--- src/rtl/act_quant_pack.sv ---
// Activation quantizer/packer: saturates (optionally ReLU'd) elements to int8,
// packs four lanes per 32-bit word and buffers the words in a small FIFO.
module act_quant_pack #(
  parameter int FIFO_DEPTH = 4
) (
  input  logic                          clk,
  input  logic                          reset,
  input  logic                          valid_in,
  input  logic signed [31:0]            data_in,
  input  logic                          relu_en,
  input  logic                          flush,
  input  logic                          out_ready,
  input  logic                          clear_overflow,
  output logic                          out_valid,
  output logic [31:0]                   out_data,
  output logic [$clog2(FIFO_DEPTH):0]   fifo_count,
  output logic                          overflow
);

  localparam int AW = $clog2(FIFO_DEPTH);
  localparam int CW = AW + 1;
  localparam logic [CW-1:0] FULL_CNT = CW'(FIFO_DEPTH);

  function automatic logic signed [7:0] quantize(input logic signed [31:0] d,
                                                 input logic relu);
    if (relu && (d < 32'sd0))  return 8'sd0;
    if (d > 32'sd127)          return 8'sd127;
    if (d < -32'sd128)         return -8'sd128;
    return d[7:0];
  endfunction

  logic        [1:0]    r_lane_cnt;
  logic        [31:0]   r_stage;
  logic        [31:0]   r_mem [FIFO_DEPTH];
  logic        [AW-1:0] r_wptr;
  logic        [AW-1:0] r_rptr;
  logic        [CW-1:0] r_count;
  logic                 r_overflow;

  logic signed [7:0]    w_q;
  logic        [31:0]   w_word;
  logic                 w_push;
  logic                 w_pop;
  logic                 w_full;
  logic                 w_wr_en;
  logic                 w_ovf;

  // Quantize + merge the current element into the word being assembled
  always_comb begin
    w_q    = quantize(data_in, relu_en);
    w_word = r_stage;
    if (valid_in) w_word[{r_lane_cnt, 3'b000} +: 8] = w_q;
  end

  assign w_push  = (valid_in && (r_lane_cnt == 2'd3)) ||
                   (flush && ((r_lane_cnt != 2'd0) || valid_in));
  assign w_pop   = (r_count != '0) && out_ready;
  assign w_full  = (r_count == FULL_CNT);
  // A pop on the same edge frees the slot, so a full FIFO still accepts
  assign w_wr_en = w_push && (!w_full || w_pop);
  assign w_ovf   = w_push && w_full && !w_pop;

  always_ff @(posedge clk or posedge reset) begin
    if (reset) begin
      r_lane_cnt <= 2'd0;
      r_stage    <= '0;
    end else if (w_push) begin
      r_lane_cnt <= 2'd0;
      r_stage    <= '0;
    end else if (valid_in) begin
      r_lane_cnt <= r_lane_cnt + 2'd1;
      r_stage    <= w_word;
    end
  end

  always_ff @(posedge clk) begin
    if (w_wr_en) r_mem[r_wptr] <= w_word;
  end

  always_ff @(posedge clk or posedge reset) begin
    if (reset) begin
      r_wptr  <= '0;
      r_rptr  <= '0;
      r_count <= '0;
    end else begin
      if (w_wr_en) r_wptr <= r_wptr + AW'(1);
      if (w_pop)   r_rptr <= r_rptr + AW'(1);
      case ({w_wr_en, w_pop})
        2'b10:   r_count <= r_count + CW'(1);
        2'b01:   r_count <= r_count - CW'(1);
        default: r_count <= r_count;
      endcase
    end
  end

  // A fresh drop outranks a same-cycle clear
  always_ff @(posedge clk or posedge reset) begin
    if (reset)               r_overflow <= 1'b0;
    else if (w_ovf)          r_overflow <= 1'b1;
    else if (clear_overflow) r_overflow <= 1'b0;
  end

  assign out_valid  = (r_count != '0);
  assign out_data   = out_valid ? r_mem[r_rptr] : 32'd0;
  assign fifo_count = r_count;
  assign overflow   = r_overflow;

endmodule

--- config.mk ---
export PLATFORM = ihp-sg13g2
export DESIGN_NAME = act_quant_pack
export DESIGN_NICKNAME = d
export VERILOG_FILES = /design/src/rtl/act_quant_pack.sv
export SDC_FILE = /design/constraint.sdc
export NUM_CORES = 1
export LEC_CHECK = 0
export BUFFER_PORTS_ARGS = -buffer_cell sg13g2_buf_4
export CAP_MARGIN = 20
export CORE_UTILIZATION = 53
export DETAILED_ROUTE_END_ITERATION = 10
export PLACE_DENSITY = 0.73
export SKIP_CTS_REPAIR_TIMING = 1
export SLEW_MARGIN = 15
export SYNTH_ARGS = -nofsm -noshare
export SYNTH_HDL_FRONTEND = slang
export SYNTH_SLANG_ARGS = --single-unit
--- constraint.sdc ---
create_clock -name clk -period 2.3 [get_ports clk]
set_input_delay 0.115 -clock clk [delete_from_list [all_inputs] [get_ports clk]]
set_output_delay 0.115 -clock clk [all_outputs]
set_load 0.02 [all_outputs]
Word level (Yosys, flattened, before mapping)

Memory sizes are Yosys's and may differ from the RTL's.
Cells that the tools add are included.

$add $sub $neg: 6
Order comparisons: 3
Eq/ne operators: 4
Shifts and indexed selects: 2
Multiplexer cells: 24
Reductions and logical operators: 17

Operator list:

| kind                                                        | number |
|---|---|
| 2-to-1 mux 32 bit                                           | 4 |
| 2-to-1 mux 8 bit                                            | 6 |
| bitwise mux 32 bit                                          | 1 |
| > comparator 32 x 8 -> 1 bit, second input constant         | 1 |
| less-than comparator 32 x 1 -> 1 bit, second input constant | 1 |
| less-than comparator 32 x 8 -> 1 bit, second input constant | 1 |
| variable shift 8 x 7 -> 32 bit, first input constant        | 1 |
| indexed part select 8 x 7 -> 32 bit                         | 1 |
| 2-to-1 mux 1 bit                                            | 10 |
| nonzero test 2 bit                                          | 4 |
| logical AND 1 bit                                           | 7 |
| negation 5 -> 7 bit                                         | 1 |
| adder 2 x 1 -> 2 bit, second input constant                 | 3 |
| one-hot mux 3 bit (2 select lines)                          | 1 |
| equality test 2 bit, second input constant                  | 2 |
| 2-to-1 mux 2 bit                                            | 2 |
| adder 3 x 1 -> 3 bit, second input constant                 | 1 |
| equality test 3 bit, second input constant                  | 1 |
| logical OR 1 bit                                            | 3 |
| nonzero test 3 bit                                          | 1 |
| subtractor 3 x 1 -> 3 bit, second input constant            | 1 |
| equality test 2 x 1 -> 1 bit, second input constant         | 1 |
| zero test 1 bit                                             | 2 |

Register bits: 42
RAM bits: 128
Bits of input ports: 39
Word-level logic and storage cells: 63
Memories: 1

Memory list:

| name  | words | width | read ports | clocked after Yosys merged registers in | wr ports | RTL line | source |
|---|---|---|---|---|---|---|---|
| r_mem | 4     | 32    | 1          | 0                                       | 1        | 34       | `logic [31:0] r_mem [FIFO_DEPTH];` |

Logic depth before layout (Yosys ltp)

Gate-level depths: netlist (run 1).

Depth after elaboration: 14
Depth in mapped cells: 10
Depth with buffers taken out: 5

Worst setup path before layout (run 1)

No wires, ideal clock.

Path kind: flip-flop to flip-flop
Start point: register r_count[2] (netlist: fifo_count[2])
End point: memory r_mem[1][30]
Library setup time: 0.127 ns
Arrival: 1.178 ns
Data required time: 2.173 ns
Path slack: 0.995 ns
Stages on the path, launching flop included: 10
Buffers on the path: 4
Clock period less this slack: 1.305 ns
Path through: dfrbpq_1 buf_8 nor2b_1 and2_1 buf_8 nor3_1 buf_8 buf_4 mux2_2 o21ai_1

Cells in the longest elaborated chain, start to end: 6

Ends and longest elaborated chain:

| element                                                          | RTL line | source |
|---|---|---|
| start: declaration                                               | 37       | `logic [CW-1:0] r_count;` |
| start signal: assignment                                         | 89       | `2'b10: r_count <= r_count + CW'(1);` |
| start signal: assignment                                         | 90       | `2'b01: r_count <= r_count - CW'(1);` |
| start signal: assignment                                         | 91       | `default: r_count <= r_count;` |
| equality test 3 bit / nonzero test 3 bit (equally long branches) | 58, 57   |  |
| zero test 1 bit / logical AND 1 bit (equally long branches)      | 60, 57   |  |
| logical OR 1 bit *                                               | 60       | `assign w_wr_en = w_push && (!w_full \|\| w_pop);` |
| logical AND 1 bit *                                              | 60       |  |
| 2-to-1 mux 1 bit *                                               | 77       | `if (w_wr_en) r_mem[r_wptr] <= w_word;` |
| 2-to-1 mux 1 bit (implied by the code) *                         | 77       |  |
| end: declaration                                                 | 34       |  |

Mark *: on every way between the ends. The rest lies on a longest branch, timed or not.

Worst setup path in the final report (run 1)

Start point: input valid_in
End point: memory r_mem[1][14]

Cells in the longest elaborated chain, start to end: 6

Ends and longest elaborated chain:

| element                                | RTL line | source |
|---|---|---|
| start: declaration                     | 8        | `input logic valid_in,` |
| logical OR 1 bit                       | 56       | `(flush && ((r_lane_cnt != 2'd0) \|\| valid_in));` |
| logical AND 1 bit                      | 56       |  |
| logical OR 1 bit                       | 55       | `assign w_push = (valid_in && (r_lane_cnt == 2'd3)) \|\|` |
| logical AND 1 bit                      | 60       |  |
| 2-to-1 mux 1 bit                       | 77       |  |
| 2-to-1 mux 1 bit (implied by the code) | 77       |  |

Several ways; a longest one is shown, not always the timed one.

==> results of run 1 <==
==> cell families (layout without fill, tap and decap cells) <==
group                     count (synthesis)  after routing  share of synthesized area [%]
AOI/OAI and AO/OA                       315            315                           15.4
and+or+nand+nor                         208            208                           9.84
DFF                                     170            170                           44.2
muxes                                   146            146                           17.7
buffers and inverters                   239            373                           12.4
other                                     1            128                         0.0385
xor gates and xnor gates                  5              5                          0.385
==> flip-flops by register name (all words and copies together) (netlist names) <==
| name | flops |
|---|---|
| fifo_count | 3 |
| r_rptr | 2 |
| overflow | 1 |
| r_stage | 32 |
| r_wptr | 2 |
| r_lane_cnt | 2 |
| r_mem | 128 |
==> metal layers <==
metal / share of wire, % / wire length (µm)
Metal4: 4.3 / 1680
Metal3: 46 / 17900
Metal5: 0.16 / 64
Metal2: 50 / 19400
==> stage by stage <==
stage               util (%)  setup slack [ps]
floorplan                  -               995
global placement        57.4               525
detailed placement      57.4               435
CTS                     61.9               466
global route            62.3               301
finish                  62.3               403
==> worst max-delay path, delay by kind of cell <==
family                 cells  cell delay, ps
AOI/OAI and AO/OA          3             430
buffers and inverters      5            1180
muxes                      1             240
and+or+nand+nor            1             170
==> power by group <==
part / internal [mW] / switching [mW]
logic: 1.88 / 1.58
clock network: 2.08 / 1.01
registers: 5.33 / 0.364
==> layout by cell type, fill, tap and decap left out, drive strengths merged, types with 3 or more instances in the layout <==
master / instances
a21o: 4
a21oi: 138
a22oi: 9
and2: 44
buf: 233
dfrbpq: 170
dlygate4sd3: 9
inv: 131
mux2: 114
mux4: 32
nand2: 58
nand2b: 14
nand3: 7
nand3b: 10
nand4: 4
nor2: 27
nor2b: 6
nor3: 22
nor4: 7
o21ai: 162
or2: 4
or3: 3
tiehi: 128
xnor2: 4
==> path summary, 6_finish.rpt <==
check,slack [ps],start,to,cells past startpoint
worst max register to register,510,fifo_count[2]$_DFFE_PP0P_,r_mem[3][22]$_DFFE_PP_,8
min in group asynchronous,100,reset,fifo_count[0]$_DFFE_PP0P_,2
worst max-delay path,400,valid_in,r_mem[1][14]$_DFFE_PP_,10
max in group asynchronous,1720,reset,r_stage[5]$_DFFE_PP0P_,4
worst min register to register,270,r_stage[27]$_DFFE_PP0P_,r_stage[27]$_DFFE_PP0P_,1
worst min-delay path,40,out_ready,fifo_count[0]$_DFFE_PP0P_,4
==> cell type report <==
class                           instances  area, µm²
Timing Repair Buffer                  193       2060
Fill cell                            1757      13100
Multi-Input combinational cell        674       8170
Clock inverter                         10       54.4
Clock buffer                           49       1500
Sequential cell                       170       8330
Inverter                              121        664
Tie cell                              128        929
==> key figures, run 1 <==
Status
  • Status: finished, violations left
  • Failing checks: fanout limit

Die
  • DIE AREA: 0.0500 mm²
  • Row Count: 49
  • Initial core utilization: 54.0%
  • Placeable Area: 0.0349 mm²
  • # Taps: 0
  • Chip Height: 223 µm
  • Chip width: 223 µm
  • # IOs: 76

Place
  • Hpwl dp: around 29000 µm
  • Post-DP Area: 0.0200 mm²
  • Placed insts: 1277
  • RD Place Congestion: 0.561
  • Port Buffer Count: between 70 and 80

GRT
  • GR Overflow Total: 0
  • GRT Metal2 Usage: 24.8%
  • Global-route wire length before repair: between 50000 and 60000 µm
  • Metal4 Usage GRT: 0.418%
  • Largest net degree at the start of global routing: 17
  • Busiest grt layer: Metal2
  • Vias in the first global route: between 8k and 9k
  • Tot GR Track Use: 10.3%
  • Antenna violations before repair: 0
  • GR Layer Usage Metal3: 16.7%

Pwr
  • Static Leak: between 900 and 1000 nW
  • Pwr Density: between 500 and 600 mW/mm²
  • Total Power: 12.2 mW
  • VDD IR max: between 6 and 7 mV

Clocking
  • Clock Pin Slew Worst Setup and Hold Paths: roughly 30 ps
  • Max Buffers Root-to-Sink: 3
  • CTS Buf Count: 49
  • CTS tree: done
  • Clk Latency, worst-skew pair: roughly 380 ps
  • H-tree depth: 5
  • Clock Tree Root: buf_8
  • Clock sinks: 170

Setup path
  • CP required: 2530 ps
  • Cell repeated most along the worst path: buf_1
  • Crit start category: primary input
  • CP max stage delay: 360 ps
  • Crit end category: flip-flop
  • Worst EP arrival: 2130 ps
  • CP Cell Sequence: dlygate4sd3_1 > buf_4 > buf_1 > a21o_2 > a22oi_1 > nor3_1 > buf_1 > buf_1 > mux2_2 > o21ai_1
  • Slowest stage cell on the critical path: dlygate4sd3_1
  • CP Class: in -> reg
  • Max FO, Critical Path: 8

Routing
  • DR DRC count: 0
  • DR iter-0 viols: 497
  • Drt pass-1 iters: 5
  • Vias after detailed routing: 8421
  • Antenna Nets Post-Route: 0
  • Vias per Instance: 6.26
  • Wire per inst: 29.0 µm
  • Post-Route WL: 39000 µm

Finish
  • Area growth syn-to-layout: 15.3%
  • Finished Cell Area: between 0.02 and 0.025 mm²
  • Final std cells w/o fill: 1345
  • ANT cells: 0
  • Nets: 1376
  • Layout cell share with drive strength beyond 1: 12.9%

STA
  • FMAX: roughly 530 MHz
  • # setup viols final: 0
  • Min Tclk post-route: ~1900 ps
  • WHS: around 35 ps
  • Max-fanout violation count: 1
  • Max_slew headroom: 76.0%
  • Final worst-path cycle share: 82.5%
  • Hold Fails Final Rpt: 0
  • Unrepaired setup endpoints after global routing: no
  • Fin Setup TNS: 0 ps
  • Skew final: 7.52 ps
  • Fin. max-slew vios: 0
  • Worst-Margin Slew: 602 ps

Synthesis
  • Synth area leader: dfrbpq_1
  • Mapped cell area: 0.0188 mm²
  • Netlist cell types: 36
  • Area contributors post-synth: dfrbpq_1, mux2_1, o21ai_1
  • Post-synth top flop: dfrbpq_1
  • Cells after synthesis: ~1.1k
  • Most numerous cell in the Yosys netlist: dfrbpq_1
  • Seq/Total Area, Yosys: 44.2%
  • Mean post-synth cell area: 17.4 µm²
  • Area share of the largest cell type after synthesis: 44.2%
  • Most frequent cells after synthesis: dfrbpq_1, o21ai_1, a21oi_1
  • Synthesized flop and latch total: 170
  • Yosys warnings: 1

Worst hold path
  • Hold Crit Class: in -> reg

Job
  • # Max-Cap Violations: 0
Power figures use the tool's default switching activity.
==> inputs of run 2 (changes only) <==
clock period = 1.8 ns   (was 2.3 ns; I/O delays follow)
==> key figures, run 2 (synthesis gave the netlist of run 1 again) <==
GRT
  • Largest net degree at the start of global routing: 17 (unchanged)
  • Global-route wire length before repair: 61300 µm (+2.2%)
  • Tot GR Track Use: 10.5% (+0.26 points)
  • GR Overflow Total: 0 (unchanged)
  • Antenna violations before repair: 0 (unchanged)
  • Vias in the first global route: 8616 (+1.0%)

Die
  • DIE AREA: 0.0500 mm² (unchanged)
  • Initial core utilization: 54.0% (unchanged)
  • Row Count: 49 (unchanged)
  • # Taps: 0 (unchanged)
  • Chip width: 223 µm (unchanged)
  • Placeable Area: 0.0349 mm² (unchanged)
  • # IOs: 76 (unchanged)
  • Chip Height: 223 µm (unchanged)

Finish
  • Most flop-heavy register: r_mem
  • Sequential Area: 0.00833 mm² (about the same)
  • Max FFs per register: 128 (unchanged)
  • Nets: 1392 (+1.2%)
  • Area growth syn-to-layout: 16.5%
  • Area occupied by multi-input gates: 0.00817 mm² (unchanged)
  • Fillers: 1748 (-0.51%)
  • Finished Cell Area: 0.0219 mm² (+1.1%)
  • ANT cells: 0 (unchanged)
  • Layout cell share with drive strength beyond 1: 14.0% (+1.1 points)
  • Most frequent cells in the layout: dfrbpq_1, o21ai_1, a21oi_1, inv_1, tiehi
  • Commonest non-fill, non-tap cell in the layout: dfrbpq_1

Clocking
  • Clock sinks: 170 (unchanged)
  • Clk Latency, worst-skew pair: 380 ps (about the same)
  • Clock Tree Root: buf_8
  • CTS tree: done
  • CTS Buf Count: 49 (unchanged)
  • Max Buffers Root-to-Sink: 3 (unchanged)
  • Clock Pin Slew Worst Setup and Hold Paths: 30 ps (about the same)
  • H-tree depth: 5 (unchanged)

Routing
  • Wire per inst: 29.0 µm (about the same)
  • DR DRC count: 0 (unchanged)
  • DR iter-0 viols: 517 (+4.0%)
  • Vias after detailed routing: 8542 (+1.4%)
  • Antenna Nets Post-Route: 0 (unchanged)
  • Vias per Instance: 6.28 (+0.24%)
  • Post-Route WL: 39500 µm (+1.2%)
  • Drt pass-1 iters: 5 (unchanged)

STA
  • Max_slew headroom: 76.5% (+0.51 points)
  • Final worst-path cycle share: 89.0%
  • Max-fanout violation count: 1 (unchanged)
  • Min Tclk post-route: 1600 ps
  • Unrepaired setup endpoints after global routing: no
  • Skew final: 6.50 ps (-1.01 ps)
  • FMAX: about 620 MHz
  • Setup WS post-layout: 198 ps (-206 ps)
  • Fin. max-slew vios: 0 (unchanged)
  • Worst-Margin Slew: 589 ps (-12.7 ps)
  • Hold Fails Final Rpt: 0 (unchanged)
  • # setup viols final: 0 (unchanged)
  • Fin Setup TNS: 0 ps (unchanged)

Place
  • Hpwl dp: 29400 µm (+0.93%)
  • Port Buffer Count: 75 (unchanged)
  • Post-Place Worst Slack: 209 ps (-227 ps)
  • Post-DP Area: 0.0202 mm² (+1.1%)
  • RD Place Congestion: 0.570 (+1.6%)

Setup path
  • Worst R2R Path Depth: 7 (-1)
  • Crit start category: flip-flop
  • CP top delay family: compound AO/OA/AOI/OAI gates
  • CP Depth: 7 (-3)
  • Worst EP arrival: 1830 ps (-300 ps)
  • Cell repeated most along the worst path: o21ai_1
  • CP Class: reg -> reg
  • Crit end category: flip-flop
  • CP Cell Sequence: nor2b_1 > a21o_1 > buf_2 > buf_1 > nor3_1 > o21ai_1 > o21ai_1
  • Slowest stage cell on the critical path: dfrbpq_1
  • Buffers & Inverters on Critical Path: 2 (-3)
  • CP max stage delay: 250 ps (-110 ps)
  • Max FO, Critical Path: 7 (-1)
  • CP required: 2030 ps (-500 ps)

Pwr
  • Total Power: 15.7 mW (+28%)
  • VDD IR max: 15.1 mV (+120%)
  • Pwr Density: 716 mW/mm² (+27%)
  • Static Leak: 954 nW (-1.2%)

Worst hold path
  • Hold Crit Class: in -> reg
  • Hold Path Depth: 3 (-1)

Job
  • # Max-Cap Violations: 0 (unchanged)

Status
  • Status: finished, violations left
  • Failing checks: fanout limit
[run 2: cell count changes in the layout (fill, tap and decap cells not counted)]
| cell | previous run | this run |
|---|---|---|
| buf_2 | 9 | 18 |
| buf_8 | 34 | 39 |
| buf_4 | 75 | 77 |
| dfrbpq_1 | 170 | 169 |
| dfrbpq_2 | 0 | 1 |
[run 2: final cells by class]
cell class,instances,share of cell area [%]
Timing Repair Buffer,209,10.4
Inverter,121,3.03
Multi-Input combinational cell,674,37.2
Clock inverter,10,0.248
Tie cell,128,4.23
Clock buffer,49,6.86
Sequential cell,170,38.0
[run 2: final timing paths]
kind	start	to	slack [ps]
max	fifo_count[2]$_DFFE_PP0P_	r_mem[2][19]$_DFFE_PP_	200
min	valid_in	r_stage[15]$_DFFE_PP0P_	40
max reg2reg	fifo_count[2]$_DFFE_PP0P_	r_mem[2][19]$_DFFE_PP_	200
min reg2reg	r_stage[30]$_DFFE_PP0P_	r_stage[30]$_DFFE_PP0P_	270
max in group asynchronous	reset	r_stage[10]$_DFFE_PP0P_	1190
min in group asynchronous	reset	fifo_count[0]$_DFFE_PP0P_	130
[run 2: stage by stage]
step | hold WS [ps] | instances | utilization, %
global route | 22.0 | 1361 | 62.9
CTS | -165 | 1352 | 62.5
floorplan | 171 | 1211 | -
global placement | 244 | 1293 | 58.0
finish | 39.2 | 1361 | 62.9
detailed placement | 247 | 1293 | 58.0
[run 2: worst min-delay path, cell delays in order]
cell and delay (ps):
buf_4 90, a21o_2 130, o21ai_1 70
[run 2: where the power goes]
group / switching [mW] / total [mW] / internal [mW]
sequential: 0.463 / 7.27 / 6.81
clock: 1.29 / 3.94 / 2.65
combinational: 2.04 / 4.49 / 2.45
[run 2: per-layer routing]
metal / GRT usage (%) / wire [µm] / up-vias
Metal4: 0.200 / 1490 / 5
Metal5: 0 / 24 / -
Metal3: 17.0 / 18200 / 248
Metal1: - / - / 4277
Metal2: 25.8 / 19800 / 4012
==> inputs of run 3 (changes only) <==
TNS_END_PERCENT = 20   (was unset)
clock period = 1.7 ns   (was 1.8 ns; I/O delays follow)
==> key figures, run 3 (synthesis gave the netlist of run 1 again) <==
STA
  • Max-fanout violation count: 1 (unchanged)
  • FMAX: 635 MHz (+1.8%)
  • Setup WS post-layout: 126 ps (-71.7 ps)
  • Min Tclk post-route: 1570 ps (-28.3 ps)
  • Fin Setup TNS: 0 ps (unchanged)
  • Worst-Margin Slew: 548 ps (-40.4 ps)
  • Hold Fails Final Rpt: 0 (unchanged)
  • Fin. max-slew vios: 0 (unchanged)
  • WHS: 30.6 ps (-8.64 ps)
  • Final worst-path cycle share: 92.6% (+3.6 points)
  • # setup viols final: 0 (unchanged)
  • Max_slew headroom: 78.1% (+1.6 points)
  • Skew final: 5.29 ps (-1.22 ps)
  • Unrepaired setup endpoints after global routing: no

Routing
  • Antenna Nets Post-Route: 0 (unchanged)
  • Vias per Instance: 6.13 (-2.3%)
  • Vias after detailed routing: 8405 (-1.6%)
  • DR iter-0 viols: 560 (+8.3%)
  • Metal3 routed WL: 18500 µm (+1.5%)
  • Post-Route WL: 39100 µm (-1.0%)
  • Metal4 routed WL: 1520 µm (+2.1%)
  • Drt pass-1 iters: 4 (-1)
  • Metal2 WL: 19100 µm (-3.7%)
  • DR DRC count: 0 (unchanged)
  • Wire per inst: 28.5 µm (-1.8%)

Finish
  • Most flop-heavy register: r_mem
  • Fillers: 1744 (-0.23%)
  • Nets: 1402 (+0.72%)
  • Layout cell share with drive strength beyond 1: 13.8% (-0.17 points)
  • ANT cells: 0 (unchanged)
  • Final std cells w/o fill: 1371 (+0.73%)
  • Area growth syn-to-layout: 16.6% (about the same)
  • Commonest non-fill, non-tap cell in the layout: dfrbpq_1
  • Max FFs per register: 128 (unchanged)
  • Most frequent cells in the layout: dfrbpq_1, o21ai_1, a21oi_1, inv_1, tiehi

Die
  • # Taps: 0 (unchanged)
  • DIE AREA: 0.0500 mm² (unchanged)
  • Placeable Area: 0.0349 mm² (unchanged)
  • Chip Height: 223 µm (unchanged)
  • Initial core utilization: 54.0% (unchanged)
  • # IOs: 76 (unchanged)
  • Row Count: 49 (unchanged)
  • Chip width: 223 µm (unchanged)

GRT
  • Vias in the first global route: 8750 (+1.6%)
  • Antenna violations before repair: 0 (unchanged)
  • Global-route wire length before repair: 60500 µm (-1.3%)
  • Largest net degree at the start of global routing: 17 (unchanged)
  • GR Overflow Total: 0 (unchanged)
  • Tot GR Track Use: 10.3% (-0.17 points)

Setup path
  • CP required: 1940 ps (-90 ps)
  • Worst R2R Path Depth: 7 (unchanged)
  • CP Class: reg -> reg
  • Crit end category: flip-flop
  • Max FO, Critical Path: 8 (+1)
  • Crit start category: flip-flop
  • Worst EP arrival: 1810 ps (-20 ps)

Worst hold path
  • Hold Path Depth: 3 (unchanged)
  • Hold Crit Class: in -> reg

Clocking
  • H-tree depth: 5 (unchanged)
  • Clock Pin Slew Worst Setup and Hold Paths: 30 ps (about the same)
  • Clock sinks: 170 (unchanged)
  • Max Buffers Root-to-Sink: 3 (unchanged)
  • CTS tree: done
  • CTS Buf Count: 49 (unchanged)
  • Clock Tree Root: buf_8
  • Clk Latency, worst-skew pair: 370 ps (about the same)

Pwr
  • Static Leak: 953 nW (-0.16%)
  • Pwr Density: 758 mW/mm² (+5.9%)
  • VDD IR max: 7.83 mV (-48%)

Place
  • Post-Place Worst Slack: 90.8 ps (-118 ps)
  • Port Buffer Count: 75 (unchanged)
  • Placed insts: 1303 (+0.77%)
  • RD Place Congestion: 0.564 (-1.1%)
  • Hpwl dp: 29300 µm (-0.36%)

Job
  • # Max-Cap Violations: 0 (unchanged)

Status
  • Status: finished, violations left
  • Failing checks: fanout limit
==> run 3: cell types whose count changed in the layout (fill, tap and decap cells not counted) <==
cell / previous run / this run
dfrbpq_2: 1 / 0
nor2b_1: 6 / 5
nor2_2: 0 / 1
dlygate4sd3_1: 9 / 8
dfrbpq_1: 169 / 170
nor2_1: 27 / 26
buf_8: 39 / 36
nor2b_2: 0 / 1
or3_1: 3 / 2
or3_2: 0 / 1
buf_1: 99 / 113
==> run 3: layout make-up <==
| cell class | instances | area (µm²) | area share [%] |
|---|---|---|---|
| Clock buffer | 49 | 1500 | 6.85 |
| Sequential cell | 170 | 8330 | 37.9 |
| Clock inverter | 10 | 54.4 | 0.248 |
| Multi-Input combinational cell | 674 | 8180 | 37.2 |
| Timing Repair Buffer | 219 | 2300 | 10.5 |
| Tie cell | 128 | 929 | 4.23 |
| Inverter | 121 | 664 | 3.02 |
==> run 3: critical path, stage by stage, from the launching register on <==
cell and delay [ps]:
dfrbpq_1 230, nor2b_2 140, a21o_1 160, buf_1 180
nor2_1 270, buf_1 230, a21oi_1 110, o21ai_1 110
==> run 3: per-layer routing <==
layer,share of wire [%],track usage (%)
Metal2,49,24.2
Metal3,47,17.5
Metal4,3.9,0.313
Metal5,0.074,0
==> run 3: stage by stage <==
stage / total power, mW / util (%) / cell area (µm²)
finish: 16.6 / 63.0 / 22000
global route: 17.3 / 63.0 / 22000
CTS: 16.6 / 62.6 / 21800
detailed placement: 12.5 / 58.1 / 20200
global placement: 12.4 / 58.1 / 20200
floorplan: 11.2 / - / 19800
==> run 3: path summary, 6_finish.rpt <==
kind                                           start                   endpoint  slack, ps
min reg2reg                  r_stage[25]$_DFFE_PP0P_    r_stage[25]$_DFFE_PP0P_        270
max reg2reg                fifo_count[2]$_DFFE_PP0P_     r_mem[0][11]$_DFFE_PP_        130
max                        fifo_count[2]$_DFFE_PP0P_     r_mem[0][11]$_DFFE_PP_        130
max in group asynchronous                      reset    r_stage[10]$_DFFE_PP0P_       1250
min                                         valid_in  r_lane_cnt[0]$_DFFE_PP0P_         30
min in group asynchronous                      reset  fifo_count[2]$_DFFE_PP0P_         80
==> run 3: power by group <==
part / switching (mW) / internal, mW / total, mW
Clock: 1.36 / 2.81 / 4.17
Combinational: 2.16 / 2.60 / 4.76
Sequential: 0.492 / 7.21 / 7.70
Total: 4.02 / 12.6 / 16.6
